`config.mk`:
```
export PLATFORM = ihp-sg13g2
export DESIGN_NAME = mult_datapath
export DESIGN_NICKNAME = d
export VERILOG_FILES = /design/src/rtl/mult_pkg.sv /design/src/rtl/mult_adder.sv /design/src/rtl/mult_datapath.sv
export SDC_FILE = /design/constraint.sdc
export NUM_CORES = 1
export LEC_CHECK = 0
export BUFFER_PORTS_ARGS = -buffer_cell sg13g2_buf_4
export CAP_MARGIN = 10
export CORE_MARGIN = 25
export CORE_UTILIZATION = 40
export CTS_CLUSTER_SIZE = 7
export DETAILED_ROUTE_END_ITERATION = 10
export PLACE_DENSITY_LB_ADDON = 0.2
export SLEW_MARGIN = 30
export SYNTH_ARGS = -nofsm -noshare
export SYNTH_HDL_FRONTEND = slang
export SYNTH_HIERARCHICAL = 1
export SYNTH_SLANG_ARGS = --single-unit
```
`constraint.sdc`:
```
create_clock -name clk -period 2.54 [get_ports clk]
set_input_delay 0.127 -clock clk [delete_from_list [all_inputs] [get_ports clk]]
set_output_delay 0.127 -clock clk [all_outputs]
set_load 0.03 [all_outputs]
```
`src/rtl/mult_pkg.sv`:
```
// Shared constants and types for the shift-and-add multiplier datapath.
package mult_pkg;

    localparam int WIDTH = 32;
    localparam int ITER  = 32;
    localparam int CNT_W = 6;

    localparam logic [5:0]       ALU_ADD    = 6'd27;
    localparam logic [5:0]       ALU_NOP    = 6'd0;
    localparam logic [CNT_W-1:0] LAST_SHIFT = CNT_W'(ITER - 1);

    typedef enum logic [1:0] {
        PH_0 = 2'd0,
        PH_1 = 2'd1,
        PH_2 = 2'd2
    } phase_t;

    function automatic phase_t next_phase(input phase_t p);
        case (p)
            PH_0:    return PH_1;
            PH_1:    return PH_2;
            default: return PH_0;
        endcase
    endfunction

endpackage

```
`src/rtl/mult_adder.sv`:
```
// Combinational WIDTH-bit adder with carry-out feeding the product upper half.
import mult_pkg::*;

module mult_adder (
    input  logic [WIDTH-1:0] a,
    input  logic [WIDTH-1:0] b,
    output logic [WIDTH-1:0] sum,
    output logic             cout
);

    assign {cout, sum} = {1'b0, a} + {1'b0, b};

endmodule

```
`src/rtl/mult_datapath.sv`:
```
// Sequential shift-and-add multiplier datapath; a separate controller issues
// add/store strobes on a three-edge phase rhythm and watches lsb.
import mult_pkg::*;

module mult_datapath (
    input  logic               clk,
    input  logic               rst,
    input  logic               wrctrl,
    input  logic [5:0]         addctrl,
    input  logic               strctrl,
    input  logic [WIDTH-1:0]   multiplicand_in,
    input  logic [WIDTH-1:0]   multiplier_in,
    output logic               lsb,
    output logic [2*WIDTH-1:0] product,
    output logic               busy,
    output logic               done,
    output logic               err
);

    logic [WIDTH-1:0]   mcand_q, mcand_d;
    logic [2*WIDTH-1:0] product_q, product_d;
    logic [WIDTH-1:0]   sum_q, sum_d;
    logic               carry_q, carry_d;
    logic               pend_q, pend_d;
    phase_t             phase_q, phase_d;
    logic [CNT_W-1:0]   shift_cnt_q, shift_cnt_d;
    logic               busy_q, busy_d;
    logic               done_q, done_d;
    logic               err_q, err_d;

    logic [WIDTH-1:0]   add_sum;
    logic               add_cout;
    logic               shift_edge;

    mult_adder u_adder (
        .a    (product_q[2*WIDTH-1:WIDTH]),
        .b    (mcand_q),
        .sum  (add_sum),
        .cout (add_cout)
    );

    assign shift_edge = busy_q && (phase_q == PH_2);

    always_comb begin
        // NOTE: every _d gets its hold value first so no path can infer a latch.
        mcand_d     = mcand_q;
        product_d   = product_q;
        sum_d       = sum_q;
        carry_d     = carry_q;
        pend_d      = pend_q;
        phase_d     = phase_q;
        shift_cnt_d = shift_cnt_q;
        busy_d      = busy_q;
        done_d      = done_q;
        err_d       = err_q;

        if (wrctrl) begin
            // A load (or restart) wins over any strobe on the same edge.
            mcand_d     = multiplicand_in;
            product_d   = {{WIDTH{1'b0}}, multiplier_in};
            sum_d       = '0;
            carry_d     = 1'b0;
            pend_d      = 1'b0;
            phase_d     = PH_0;
            shift_cnt_d = '0;
            busy_d      = 1'b1;
            done_d      = 1'b0;
        end else begin
            if (addctrl != ALU_ADD && addctrl != ALU_NOP)
                err_d = 1'b1;
            if (strctrl && (!shift_edge || !pend_q))
                err_d = 1'b1;
            if (shift_edge && pend_q && !strctrl)
                err_d = 1'b1;

            if (busy_q) begin
                phase_d = next_phase(phase_q);
                if (shift_edge) begin
                    if (strctrl && pend_q)
                        product_d = {carry_q, sum_q, product_q[WIDTH-1:1]};
                    else
                        product_d = {1'b0, product_q[2*WIDTH-1:1]};
                    pend_d      = 1'b0;
                    shift_cnt_d = shift_cnt_q + CNT_W'(1);
                    if (shift_cnt_q == LAST_SHIFT) begin
                        busy_d = 1'b0;
                        done_d = 1'b1;
                    end
                end
                if (addctrl == ALU_ADD) begin
                    sum_d   = add_sum;
                    carry_d = add_cout;
                    pend_d  = 1'b1;
                end
            end
        end
    end

    // NOTE: state registers use non-blocking assignment so all flops update together.
    always_ff @(posedge clk or posedge rst) begin
        if (rst) begin
            mcand_q     <= '0;
            product_q   <= '0;
            sum_q       <= '0;
            carry_q     <= 1'b0;
            pend_q      <= 1'b0;
            phase_q     <= PH_0;
            shift_cnt_q <= '0;
            busy_q      <= 1'b0;
            done_q      <= 1'b0;
            err_q       <= 1'b0;
        end else begin
            mcand_q     <= mcand_d;
            product_q   <= product_d;
            sum_q       <= sum_d;
            carry_q     <= carry_d;
            pend_q      <= pend_d;
            phase_q     <= phase_d;
            shift_cnt_q <= shift_cnt_d;
            busy_q      <= busy_d;
            done_q      <= done_d;
            err_q       <= err_d;
        end
    end

    assign lsb     = product_q[0];
    assign product = product_q;
    assign busy    = busy_q;
    assign done    = done_q;
    assign err     = err_q;

endmodule
```
; Yosys cells after proc, flatten, opt, wreduce, memory -nomap -nowiden
; Cells that the tools add are included.
[totals]
reg_bits = 141
input_bits = 74
out_inout_bits = 68
elab_cells = 72
[classes]
add_sub_neg = 2
n_eq_ne = 5
n_mux = 31
n_bitwise = 1
reduce_logical = 23
[ops]
columns = cell, n
row1 = 64-bit 2-to-1 mux, 4
row2 = 32-bit 2-to-1 mux, 3
row3 = 32-bit by 32-bit adder with 33-bit output, 1
row4 = 1-bit 2-to-1 mux, 18
row5 = 6-bit 2-to-1 mux, 3
row6 = "6-bit by 5-bit equality test with 1-bit output, second input constant", 2
row7 = 2-bit AND reduction, 4
row8 = 2-bit nonzero test, 4
row9 = "6-bit by 1-bit adder with 6-bit output, second input constant", 1
row10 = 1-bit logical AND, 6
row11 = "6-bit by 5-bit != test with 1-bit output, second input constant", 1
row12 = 3-bit nonzero test, 2
row13 = 6-bit nonzero test, 1
row14 = 2-bit 2-to-1 mux, 2
row15 = 2-bit case mux with 2 select lines, 1
row16 = 1-bit logical NOT, 3
row17 = 3-bit AND reduction, 1
row18 = "2-bit by 1-bit equality test with 1-bit output, second input constant", 1
row19 = "2-bit equality test, second input constant", 1
row20 = 2-bit logical NOT, 1
row21 = 1-bit logical OR, 1
row22 = 1-bit NOT, 1

; Depth between registers and ports, before layout
; Gate-level depths: netlist of run 1.
[depth]
depth_word = 7
mapped_depth = 15
mapped_depth_nobuf = 14

; Hierarchy
; Netlist of run 1, hierarchy kept.
[by_module_without_submodules]
columns = module, n_inst, cells_per_inst, area_each_um2, seq_area_each_um2
row1 = mult_datapath, 1, 558, 11820.8, 6907.4
row2 = mult_adder, 1, 247, 2618.0, 0.0

; Worst setup path after synthesis of run 1
; OpenSTA, ideal clock, no wires.
[synth_path]
kind = register to register
start = register product_q[35] (netlist: product[35])
end = register sum_q[31]
setup_time_ns = 0.126
arrival_ns = 2.028
required_time_ns = 2.414
slack_ns = 0.386
stages_incl_launch_ff = 15
n_path_buf = 0
period_less_slack_ns = 2.154
cell_sequence = dfrbpq_1 > xnor2_1 > nor4_1 > a221oi_1 > and4_1 > or4_1 > and3_2 > a221oi_1 > a221oi_1 > or3_1 > a221oi_1 > nor3_2 > xnor2_1 > nand2_1 > a21oi_1
[synth_between]
elab_chain_len = 4
[synth_lines]
columns = element, line
row1 = start: declaration, mult_datapath.sv:21  ; logic [2*WIDTH-1:0] product_q, product_d;
row2 = start signal: assignment, mult_datapath.sv:114  ; product_q <= product_d;
row3 = 32-bit by 32-bit adder with 33-bit output, mult_adder.sv:11  ; assign {cout, sum} = {1'b0, a} + {1'b0, b};
row4 = named net add_sum[31], mult_datapath.sv:31  ; logic [WIDTH-1:0] add_sum;
row5 = 32-bit 2-to-1 mux, mult_datapath.sv:90  ; if (addctrl == ALU_ADD) begin
row6 = 32-bit 2-to-1 mux, mult_datapath.sv:76  ; if (busy_q) begin
row7 = 32-bit 2-to-1 mux, mult_datapath.sv:57  ; if (wrctrl) begin
row8 = end signal: assignment, mult_datapath.sv:115  ; sum_q <= sum_d;
row9 = end: declaration, mult_datapath.sv:22  ; logic [WIDTH-1:0] sum_q, sum_d;
; The timed path passes the listed nets, and every way through them passes these cells. The select of a mux whose other input is x is not followed.
; A chain may end at the register's enable or synchronous reset.

; Final worst setup path of run 1
[layout_path]
start = register product_q[37] (netlist: product[37])
end = register sum_q[25]
; Same word-level chain as after synthesis.

==> summary.md, run 1 <==
| Metric | Value |
|---|---|
| TritonCTS sink count | 141 |
| Outcome | finished, violations left |
| Worst rel slew slack | 86.2% |
| Post-cts resize count | 0 |
| DRC | 0 |
| Total power | 6830 µW |
| Post-DRT Antenna Nets | 0 |
| First-pass GRT wire length | 47.5 mm |
| Pin count of the biggest net entering global routing | 17 |
| Dpl hpwl | 23.3 mm |
| Max-fanout violation count | 1 |
| Initial antenna violation count | 0 |
| Skew final | 6.21 ps |
| Root Buffer | buf_8 |
| Post-route cell area | 19,200 µm² |
| Slowest cell on the critical path | dfrbpq_1 |
| Pwr Density | 355 nW/µm² |
| Post-synth top area share | 47.8% |
| Worst Hold Class | input port to flop |
| Setup violators final | 0 |
| RSZ-0062 raised after global routing | false |
| Via density | 5.74 |
| R2R Setup Slk | 290 ps |
| Cell internal pwr | 5510 µW |
| Sw Share | 19.3% |
| Final Max Tran Viols | 0 |
| Tapcells | 0 |
| Via count | 6,403 |
| GPL Wtd Cong | 0.540 |
| Synth Instances | 805 |
| Sequential fraction of design power | 48.1% |
| Max Root-Sink Buffers | 3 |
| Syn avg cell area | 17.9 µm² |
| Final net count | 1,178 |
| Hold Path Origin | wrctrl |
| Yosys reg bits | 141 |
| Fin. Hold Viols | 0 |
| Cells along the critical path | xnor2_1 > nor4_1 > a221oi_1 > buf_2 > and4_1 > or4_1 > nand3_1 > a21o_2 > o21ai_1 > nand3_1 > a21oi_2 > o21ai_1 > xnor2_1 > nand2_1 > a21oi_1 |
| Critical path's largest stage delay | 250 ps |
| Worst EP required | 2780 ps |
| Area delta synth->final | 33.1% |
| Ranking of synthesized cells by area | dfrbpq_1 (48%), mux2_1 (16%), nor2_1 (4.7%) |
| Register area share after synthesis | 47.8% |
| Leak | 1.14 µW |
| Max cap viols | 0 |
| Post-Synthesis Cell Area | 14,400 µm² |
| Worst Path Class, Setup | flop to flop |
| PortBufs | 141 |
| Period Utilization, post-route | 88.4% |
| Worst Max-Slew Pin Slew | 346 ps |
| Critical path origin | product[37]$_DFFE_PP0P_ |
| Distinct cells, synth | 34 |
| CTS Buf Count | 49 |
| Post-synth top flop | dfrbpq_1 |
| Synth area leader | dfrbpq_1 |
| Post-Syn Nets | 879 |
| Crit path max fanout | 6 |
| Worst r2r src | product[37]$_DFFE_PP0P_ |
| Share of cells above drive strength 1 | 18.3% |
| Combinational share of power | 12.5% |
| Number of global-route vias before repair | 6,976 |
| Switch Pwr | 1320 µW |
| Die height | 240 µm |
| Antenna fix cells | 0 |
| Gr ovfl total | 0 |
| CP Capture Type | flop |
| CTS tree | built |
| Synth Warn # | 4 |
| Crit path arrival time | 2480 ps |
| Initial Util | 41.2% |
| Clock Latency Late Sink | 370 ps |
| Peak Freq | 445 MHz |
| Clock network fraction of design power | 39.4% |
| TNS Setup | 0 ps |
| Number of I/O pins | 142 |
| Hold WS | 113 ps |
| Clock transition at path regs | 30 ps |
| H-tree lvl count | 5 |
| Pre-Repair DR Iteration Count | 4 |
| WL final | 30.5 mm |
| Total core area | 35,000 µm² |
| Die W | 240 µm |
| Failing checks | fanout limit |
| Max IR drop VDD | 7.96 mV |
| Final min period | 2250 ps |
| FP Rows | 49 |
| Post-layout util | 54.8% |
| Starting DRT DRC Count | 231 |
| Die ar. | 57,600 µm² |
| Total track usage | 7.08% |
| CP startpoint kind | flop |
| Area after DPL | 16,500 µm² |
| Wirelength per Cell | 27.3 µm |
[kinds of logic (layout without fill, tap and decap cells)]
kind of cell / Yosys count / in the layout / synth area share, %
buf+inv: 69 / 379 / 4.95
simple gates: 285 / 285 / 16.3
xor+xnor: 70 / 70 / 7.04
flops: 141 / 141 / 47.8
compound gates: 114 / 114 / 7.99
mux: 126 / 126 / 15.8
[per-layer routing]
layer | vias up | global-route usage, % | routed length, µm | part of all wire, %
Metal5 | - | 0 | 0 | 0
Metal4 | 0 | 0 | 220 | 0.72
Metal3 | 36 | 11.7 | 13900 | 46
Metal2 | 2892 | 17.2 | 16300 | 54
Metal1 | 3475 | - | - | -
[state kept, by name, summed over array words and instances (netlist names)]
register,flops
sum_q,32
mcand_q,32
product,64
busy,1
pend_q,1
err,1
carry_q,1
shift_cnt_q,6
done,1
phase_q,2
[synthesized netlist by cell type, types with 12 or more instances]
master    count
xnor2_1      45
dfrbpq_1    141
o21ai_1      25
a21o_1       15
nand2_1      93
a21oi_1      58
nor2_1       94
xor2_1       25
buf_8        12
nor3_1       40
inv_1        27
buf_1        17
mux2_1      126
[what timing repair did]
item                                    4_1_cts  5_1_grt
endpoints found under the setup margin        0        1
setup buffers                                 0        1
hold buffers                                 69        0
endpoints found under the hold margin        66        0
[worst paths after layout]
kind / depth (start not counted) / end
max: 15 / sum_q[25]$_DFFE_PP0P_
min: 3 / shift_cnt_q[5]$_DFFE_PP0P_
max reg2reg: 15 / sum_q[25]$_DFFE_PP0P_
min reg2reg: 2 / sum_q[15]$_DFFE_PP0P_
max in group asynchronous: 5 / mcand_q[18]$_DFFE_PP0P_
min in group asynchronous: 3 / product[27]$_DFFE_PP0P_
[metrics by stage]
| stage | worst slack (ps) | std cells |
|---|---|---|
| 6_report | 293 | 1115 |
| 5_1_grt | 53.8 | 1115 |
| 3_5_place_dp | 220 | 983 |
| 4_1_cts | 219 | 1114 |
| 3_3_place_gp | 274 | 983 |
| 2_1_floorplan | 386 | 805 |
[layout by cell type, fill, tap and decap left out, types with 8 or more instances in the layout]
cell / count
dfrbpq_1: 141
buf_4: 141
mux2_1: 126
nor2_1: 94
nand2_1: 93
buf_1: 74
dlygate4sd3_1: 69
a21oi_1: 58
xnor2_1: 45
nor3_1: 40
inv_1: 39
buf_8: 33
o21ai_1: 25
xor2_1: 25
buf_16: 16
a21o_1: 15
nand3_1: 9
a221oi_1: 8
[area by class of cell]
type	instances	area (µm²)
clock buffer	49	1500
clock inverter	13	70.8
fill	1898	15800
inverter	27	149
multi-input combinational	595	6820
sequential	141	6910
timing repair buffer	290	3760
[power by group through the flow]
| stage | logic, µW | clock network (µW) | registers, µW |
|---|---|---|---|
| floorplan | 437 | 0 | 3360 |
| global placement | 780 | 0 | 3310 |
| detailed placement | 783 | 0 | 3310 |
| CTS | 858 | 2720 | 3290 |
| global route | 924 | 2830 | 3300 |
| finish | 850 | 2690 | 3280 |
[worst max-delay path, delay by kind of cell (launching register included)]
kind	cells	cell delay (ps)
flip-flops	1	250
AO/OA/AOI/OAI	6	760
AND/OR/NAND/NOR	6	730
buffers and inverters	1	130
XOR/XNOR	2	240
(Power assumes the default switching activity.)
==> inputs of run 2 (changes only) <==
--- a/config.mk
+++ b/config.mk
@@ -8,7 +8,8 @@
 export BUFFER_PORTS_ARGS = -buffer_cell sg13g2_buf_4
 export CAP_MARGIN = 10
 export CORE_MARGIN = 25
-export CORE_UTILIZATION = 40
+export CORE_UTILIZATION = 53
+export CTS_BUF_LIST = sg13g2_buf_8
 export CTS_CLUSTER_SIZE = 7
 export DETAILED_ROUTE_END_ITERATION = 10
 export PLACE_DENSITY_LB_ADDON = 0.2
==> run 2 against run 1 <==
The flow still finishes with violations (fanout limit). First-iteration DRC count grew 47%. Global-route usage grew 1.9 points. Fmax shrank 3.7%. Final cell count shrank 1.7%. Sequential cell count is the same. Critical endpoint is now sum_q[30]$_DFFE_PP0P_. Highest routed layer unchanged.
==> summary.md, run 2 (synthesis results as in run 1) <==
| Metric | Value |
|---|---|
| Max IR drop VDD | 4.05 mV (-49%) |
| Sw Share | 20.0% (+0.69 points) |
| Crit path max fanout | 6 (unchanged) |
| End of the worst hold path | product[21]$_DFFE_PP0P_ |
| Wirelength per Cell | 29.4 µm (+7.5%) |
| Critical path's largest stage delay | 240 ps (about the same) |
| Root Buffer | buf_8 |
| Combinational share of power | 13.6% (+1.1 points) |
| WL Metal4 | 768 µm (+250%) |
| Final Max Tran Viols | 0 (unchanged) |
| Number of global-route vias before repair | 6,883 (-1.3%) |
| FF/Latch Area | 6910 µm² (unchanged) |
| Antenna fix cells | 0 (unchanged) |
| Clock transition at path regs | 30 ps (about the same) |
| R2R Setup Slk | 210 ps (-90 ps) |
| Worst Max-Slew Pin Slew | 357 ps (+10.7 ps) |
| First-pass GRT wire length | 48.0 mm (+0.97%) |
| CP startpoint kind | flop |
| TNS Setup | 0 ps (unchanged) |
| Worst rel slew slack | 85.8% (-0.43 points) |
| Hold WS | 23.2 ps (-90.2 ps) |
| Leak | 0.670 µW (-41%) |
| WL final | 32.2 mm (+5.6%) |
| Pin count of the biggest net entering global routing | 17 (unchanged) |
| Area of the multi-input gates | 6820 µm² (unchanged) |
| Hold Path Origin | multiplier_in[21] |
| Cell internal pwr | 5030 µW (-8.6%) |
| Tapcells | 0 (unchanged) |
| Max Root-Sink Buffers | 3 (unchanged) |
| Dpl hpwl | 24.0 mm (+3.1%) |
| GPL Wtd Cong | 0.600 (+11%) |
| Max cap viols | 0 (unchanged) |
| # fillers | 1,176 (-38%) |
| Slowest cell on the critical path | dfrbpq_1 |
| Starting DRT DRC Count | 340 (+47%) |
| Pre-Repair DR Iteration Count | 4 (unchanged) |
| Die height | 215 µm (-10%) |
| Worst Hold Class | input port to flop |
| CP Capture Type | flop |
| Worst Path Class, Setup | flop to flop |
| Switch Pwr | 1260 µW (-4.6%) |
| Area delta synth->final | 28.2% |
| Sequential fraction of design power | 52.4% (+4.3 points) |
| Fin. Hold Viols | 0 (unchanged) |
| Post-layout util | 69.4% (+15 points) |
| Pwr Density | 340 nW/µm² (-4.4%) |
| Worst path top cell family by delay | simple AND/OR/NAND/NOR gates |
| Max-fanout violation count | 1 (unchanged) |
| Skew final | 6.39 ps (+0.185 ps) |
| Top sig layer | Metal4 |
| Critical R2R Capture | sum_q[30]$_DFFE_PP0P_ |
| Number of I/O pins | 142 (unchanged) |
| Initial Util | 54.1% (+13 points) |
| WL Metal3 | 14.9 mm (+7.3%) |
| Outcome | finished, violations left |
| CTS Buf Count | 49 (unchanged) |
| Total core area | 26,700 µm² (-24%) |
| Via density | 6.28 (+9.4%) |
| Period Utilization, post-route | 91.8% (+3.4 points) |
| Max reg flops | 64 (unchanged) |
| Initial antenna violation count | 0 (unchanged) |
| Cells along the critical path | xnor2_1 > nor4_1 > a221oi_1 > buf_2 > and4_1 > or4_1 > and3_2 > a221oi_1 > a221oi_1 > nor3_1 > a21oi_1 > xnor2_1 > nand2_1 > a21oi_1 |
| DRC | 0 (unchanged) |
| CP bufs+invs | 1 (unchanged) |
| Commonest non-fill, non-tap cells in the layout | dfrbpq_1 (141), buf_4 (141), mux2_1 (126), nor2_1 (94), nand2_1 (93) |
| H-tree lvl count | 5 (unchanged) |
| FF-to-FF path depth | 14 (-1) |
| Most common cell on crit path | a221oi_1 |
| Die W | 215 µm (-10%) |
| Post-DRT Antenna Nets | 0 (unchanged) |
| Clock network fraction of design power | 34.1% (-5.3 points) |
| PortBufs | 141 (unchanged) |
| CTS tree | built |
| Failing checks | fanout limit |
| TritonCTS sink count | 141 (unchanged) |
| FP Rows | 43 (-12%) |
| Post-cts resize count | 0 (unchanged) |
| Peak Freq | 429 MHz (-3.7%) |
| Final min period | 2330 ps (+85.8 ps) |
| Setup violators final | 0 (unchanged) |
| Worst EP required | 2720 ps (-60 ps) |
| Via count | 6,886 (+7.5%) |
| Die ar. | 46,200 µm² (-20%) |
| Worst Hold Path Cells | 2 (-1) |
| DRT Metal2 WL | 16.5 mm (+0.97%) |
| Share of cells above drive strength 1 | 18.3% (+0.043 points) |
| Gr ovfl total | 0 (unchanged) |
| Final net count | 1,159 (-1.6%) |
| Total track usage | 8.99% (+1.9 points) |
| Clock Latency Late Sink | 300 ps (-70 ps) |
| Crit path arrival time | 2510 ps (+30 ps) |
| Worst r2r src | product[35]$_DFFE_PP0P_ |
| RSZ-0062 raised after global routing | false |
==> run 2: cell types whose count changed in the layout (fill, tap and decap cells not counted), sizes merged <==
| cell | delta |
|---|---|
| dlygate4sd3 | -23 |
| buf | +4 |
==> run 2: worst max-delay path by stage <==
| stage | startpoint | endpoint | slack, ps | cells after the start |
|---|---|---|---|---|
| after CTS | product[35]$_DFFE_PP0P_ | sum_q[25]$_DFFE_PP0P_ | 190 | 14 |
| final | product[35]$_DFFE_PP0P_ | sum_q[30]$_DFFE_PP0P_ | 210 | 14 |
| after global placement | product[35]$_DFFE_PP0P_ | sum_q[25]$_DFFE_PP0P_ | 260 | 14 |
| after global routing | product[36]$_DFFE_PP0P_ | sum_q[30]$_DFFE_PP0P_ | 70 | 14 |
| after detailed placement | product[35]$_DFFE_PP0P_ | sum_q[25]$_DFFE_PP0P_ | 190 | 14 |
| after floorplan | product[35]$_DFFE_PP0P_ | sum_q[31]$_DFFE_PP0P_ | 390 | 14 |
==> run 2: area by class of cell <==
cell class | instances | share of cell area, %
clock buffer | 49 | 6.24
clock inverter | 13 | 0.382
inverter | 27 | 0.804
multi-input combinational | 595 | 36.8
sequential | 141 | 37.3
timing repair buffer | 271 | 18.4
==> run 2: power groups by stage <==
stage          logic [µW]  registers, µW  clock network, µW
2_1_floorplan         437           3360                  0
4_1_cts               818           3290               2150
3_3_place_gp          772           3300                  0
3_5_place_dp          789           3310                  0
5_1_grt               915           3310               2270
6_report              853           3290               2140
==> run 2: per-stage QoR <==
stage,cell area [µm²],worst slack [ps],total power [µW],instances
3_3_place_gp,16500,258,4070,985
2_1_floorplan,14400,386,3800,805
3_5_place_dp,16500,191,4100,985
6_report,18500,208,6290,1096
4_1_cts,18100,188,6260,1067
5_1_grt,18500,65.9,6490,1096
==> run 2: what timing repair did <==
action                     CTS  global route
hold endpoints to repair    20            26
hold buffers                20            26
setup buffers                0             3
setup endpoints to repair    0             2
==> run 2: metal layers <==
metal / vias up / global-route usage, %
Metal5: - / 0
Metal4: 0 / 0
Metal3: 159 / 15.2
Metal2: 3275 / 21.4
Metal1: 3452 / -
==> inputs of run 3 (changes only) <==
--- a/config.mk
+++ b/config.mk
@@ -12,7 +12,7 @@
 export CTS_BUF_LIST = sg13g2_buf_8
 export CTS_CLUSTER_SIZE = 7
 export DETAILED_ROUTE_END_ITERATION = 10
-export PLACE_DENSITY_LB_ADDON = 0.2
+export PLACE_DENSITY_LB_ADDON = 0.3
 export SLEW_MARGIN = 30
 export SYNTH_ARGS = -nofsm -noshare
 export SYNTH_HDL_FRONTEND = slang
==> run 3 against run 2 <==
The flow still finishes with violations (fanout limit). Design area grew 0.50%. Register-to-register slack got worse by 20 ps. Sequential power about the same. Sequential cell count did not move. Total power rose by 0.46%. Worst hold slack got worse by 1.1 ps. Via count shrank 3.2%. Combinational power fell by 0.7%. Largest cell class unchanged.
==> summary.md, run 3 (synthesis results as in run 1) <==
| Metric | Value |
|---|---|
| Outcome | finished, violations left |
| Failing checks | fanout limit |
| Slowest cell on the critical path | nor3_1 |
| Final net count | 1,162 (+0.26%) |
| TritonCTS sink count | 141 (unchanged) |
| Most common cell on crit path | a221oi_1 |
| Skew final | 11.7 ps (+5.34 ps) |
| Worst r2r src | product[35]$_DFFE_PP0P_ |
| Cells along the critical path | xnor2_1 > nor4_1 > a221oi_1 > buf_2 > and4_1 > or4_1 > and3_2 > a221oi_1 > a221oi_1 > nor3_1 > a21oi_1 > xnor2_1 > nand2_1 > a21oi_1 |
| Post-layout util | 69.7% (+0.35 points) |
| Setup violators final | 0 (unchanged) |
| Via count | 6,669 (-3.2%) |
| Worst Max-Slew Pin Slew | 341 ps (-16.6 ps) |
| CTS Buf Count | 49 (unchanged) |
| Worst Hold Class | input port to flop |
| Pre-Repair DR Iteration Count | 4 (unchanged) |
| Initial Util | 54.1% (unchanged) |
| Worst rel slew slack | 86.4% (+0.66 points) |
| Fin. Hold Viols | 0 (unchanged) |
| RSZ-0062 raised after global routing | false |
| Setup WS post-layout | 189 ps (-18.6 ps) |
| Root Buffer | buf_8 |
| CP startpoint kind | flop |
| Leak | 0.665 µW (-0.74%) |
| FF/Latch Area | 6910 µm² (unchanged) |
| Max IR drop VDD | 3.55 mV (-12%) |
| DRC | 0 (unchanged) |
| CP Capture Type | flop |
| Post-cts resize count | 0 (unchanged) |
| TNS Setup | 0 ps (unchanged) |
| Pwr Density | 340 nW/µm² (about the same) |
| Post-placement setup slack | 180 ps (-10.8 ps) |
| Max cap viols | 0 (unchanged) |
| Worst EP required | 2720 ps (about the same) |
| Total track usage | 8.53% (-0.45 points) |
| WL final | 31.0 mm (-3.8%) |
| Starting DRT DRC Count | 335 (-1.5%) |
| Hold Path Origin | multiplicand_in[27] |
| Gr ovfl total | 0 (unchanged) |
| Share of cells above drive strength 1 | 18.4% (+0.041 points) |
| Crit path arrival time | 2530 ps (+20 ps) |
| First-pass GRT wire length | 45.6 mm (-5.0%) |
| Total core area | 26,700 µm² (unchanged) |
| PortBufs | 141 (unchanged) |
| Worst Path Class, Setup | flop to flop |
| GPL Wtd Cong | 0.596 (-0.73%) |
| Tapcells | 0 (unchanged) |
| # fillers | 1,177 (+0.085%) |
| Worst path top cell family by delay | simple AND/OR/NAND/NOR gates |
| H-tree lvl count | 5 (unchanged) |
| Final min period | 2350 ps (+18.6 ps) |
| Via density | 6.07 (-3.4%) |
| Final Max Tran Viols | 0 (unchanged) |
| Die W | 215 µm (unchanged) |
| Dpl hpwl | 22.4 mm (-7.0%) |
| Wirelength per Cell | 28.2 µm (-4.1%) |
| Clock transition at path regs | 30 ps (about the same) |
| CTS tree | built |
| Max Root-Sink Buffers | 3 (unchanged) |
| Area delta synth->final | 28.9% |
| Pin count of the biggest net entering global routing | 17 (unchanged) |
| Die height | 215 µm (unchanged) |
| Antenna fix cells | 0 (unchanged) |
| Die ar. | 46,200 µm² (unchanged) |
| Period Utilization, post-route | 92.6% (+0.73 points) |
| Number of global-route vias before repair | 6,641 (-3.5%) |
| Initial antenna violation count | 0 (unchanged) |
| Commonest non-fill, non-tap cells in the layout | buf_4 (142), dfrbpq_1 (141), mux2_1 (126), nor2_1 (94), nand2_1 (93) |
| Number of I/O pins | 142 (unchanged) |
| Clock Latency Late Sink | 310 ps (about the same) |
| Max reg flops | 64 (unchanged) |
| Critical path's largest stage delay | 260 ps (+20 ps) |
| Total power | 6320 µW (+0.46%) |
| Peak Freq | 425 MHz (-0.79%) |
| Commonest non-fill, non-tap cell in the layout | buf_4 |
| Area of the multi-input gates | 6820 µm² (unchanged) |
| Crit path max fanout | 6 (unchanged) |
| FP Rows | 43 (unchanged) |
| Critical path origin | product[35]$_DFFE_PP0P_ |
| CP bufs+invs | 1 (unchanged) |
| Post-DRT Antenna Nets | 0 (unchanged) |
| Max-fanout violation count | 1 (unchanged) |
==> run 3: changes by cell type in the layout (fill, tap and decap cells not counted), sizes merged <==
cell	delta
dlygate4sd3	+7
buf	-4
==> run 3: path summary, 6_finish.rpt <==
| path | endpoint | slack [ps] | cells after the start |
|---|---|---|---|
| worst max-delay path | sum_q[30]$_DFFE_PP0P_ | 190 | 14 |
| worst min-delay path | mcand_q[27]$_DFFE_PP0P_ | 20 | 2 |
| worst max register to register | sum_q[30]$_DFFE_PP0P_ | 190 | 14 |
| worst min register to register | sum_q[28]$_DFFE_PP0P_ | 290 | 2 |
| max in group asynchronous | product[21]$_DFFE_PP0P_ | 1680 | 5 |
| min in group asynchronous | product[54]$_DFFE_PP0P_ | 270 | 3 |
==> run 3: layout make-up <==
class / count / share of cell area (%)
repair buffers: 274 / 18.8
clock inverters: 13 / 0.380
multi-input cells: 595 / 36.6
clock buffers: 49 / 6.21
flip-flops and latches: 141 / 37.1
inverters: 27 / 0.800
==> run 3: through the flow <==
stage,hold WS (ps),cell area [µm²],std cells
6_report,22.1,18600,1099
3_5_place_dp,289,16500,983
4_1_cts,0.195,18100,1068
2_1_floorplan,226,14400,805
5_1_grt,-0.294,18600,1099
3_3_place_gp,285,16500,983
==> run 3: what timing repair did <==
item	4_1_cts	5_1_grt
endpoints found under the setup margin	0	1
hold buffers	23	30
setup buffers	0	1
endpoints found under the hold margin	23	30
==> run 3: layer usage <==
| layer | vias up | GRT usage, % | wire length (µm) |
|---|---|---|---|
| Metal1 | 3451 | - | - |
| Metal2 | 3092 | 21.1 | 16900 |
| Metal3 | 126 | 13.7 | 13400 |
| Metal4 | 0 | 0.106 | 683 |
| Metal5 | - | 0 | 0 |
==> run 3: report_power, final <==
part | internal [µW] | total [µW] | switching, µW
sequential | 3160 | 3290 | 124
clock | 1430 | 2180 | 758
combinational | 450 | 847 | 397
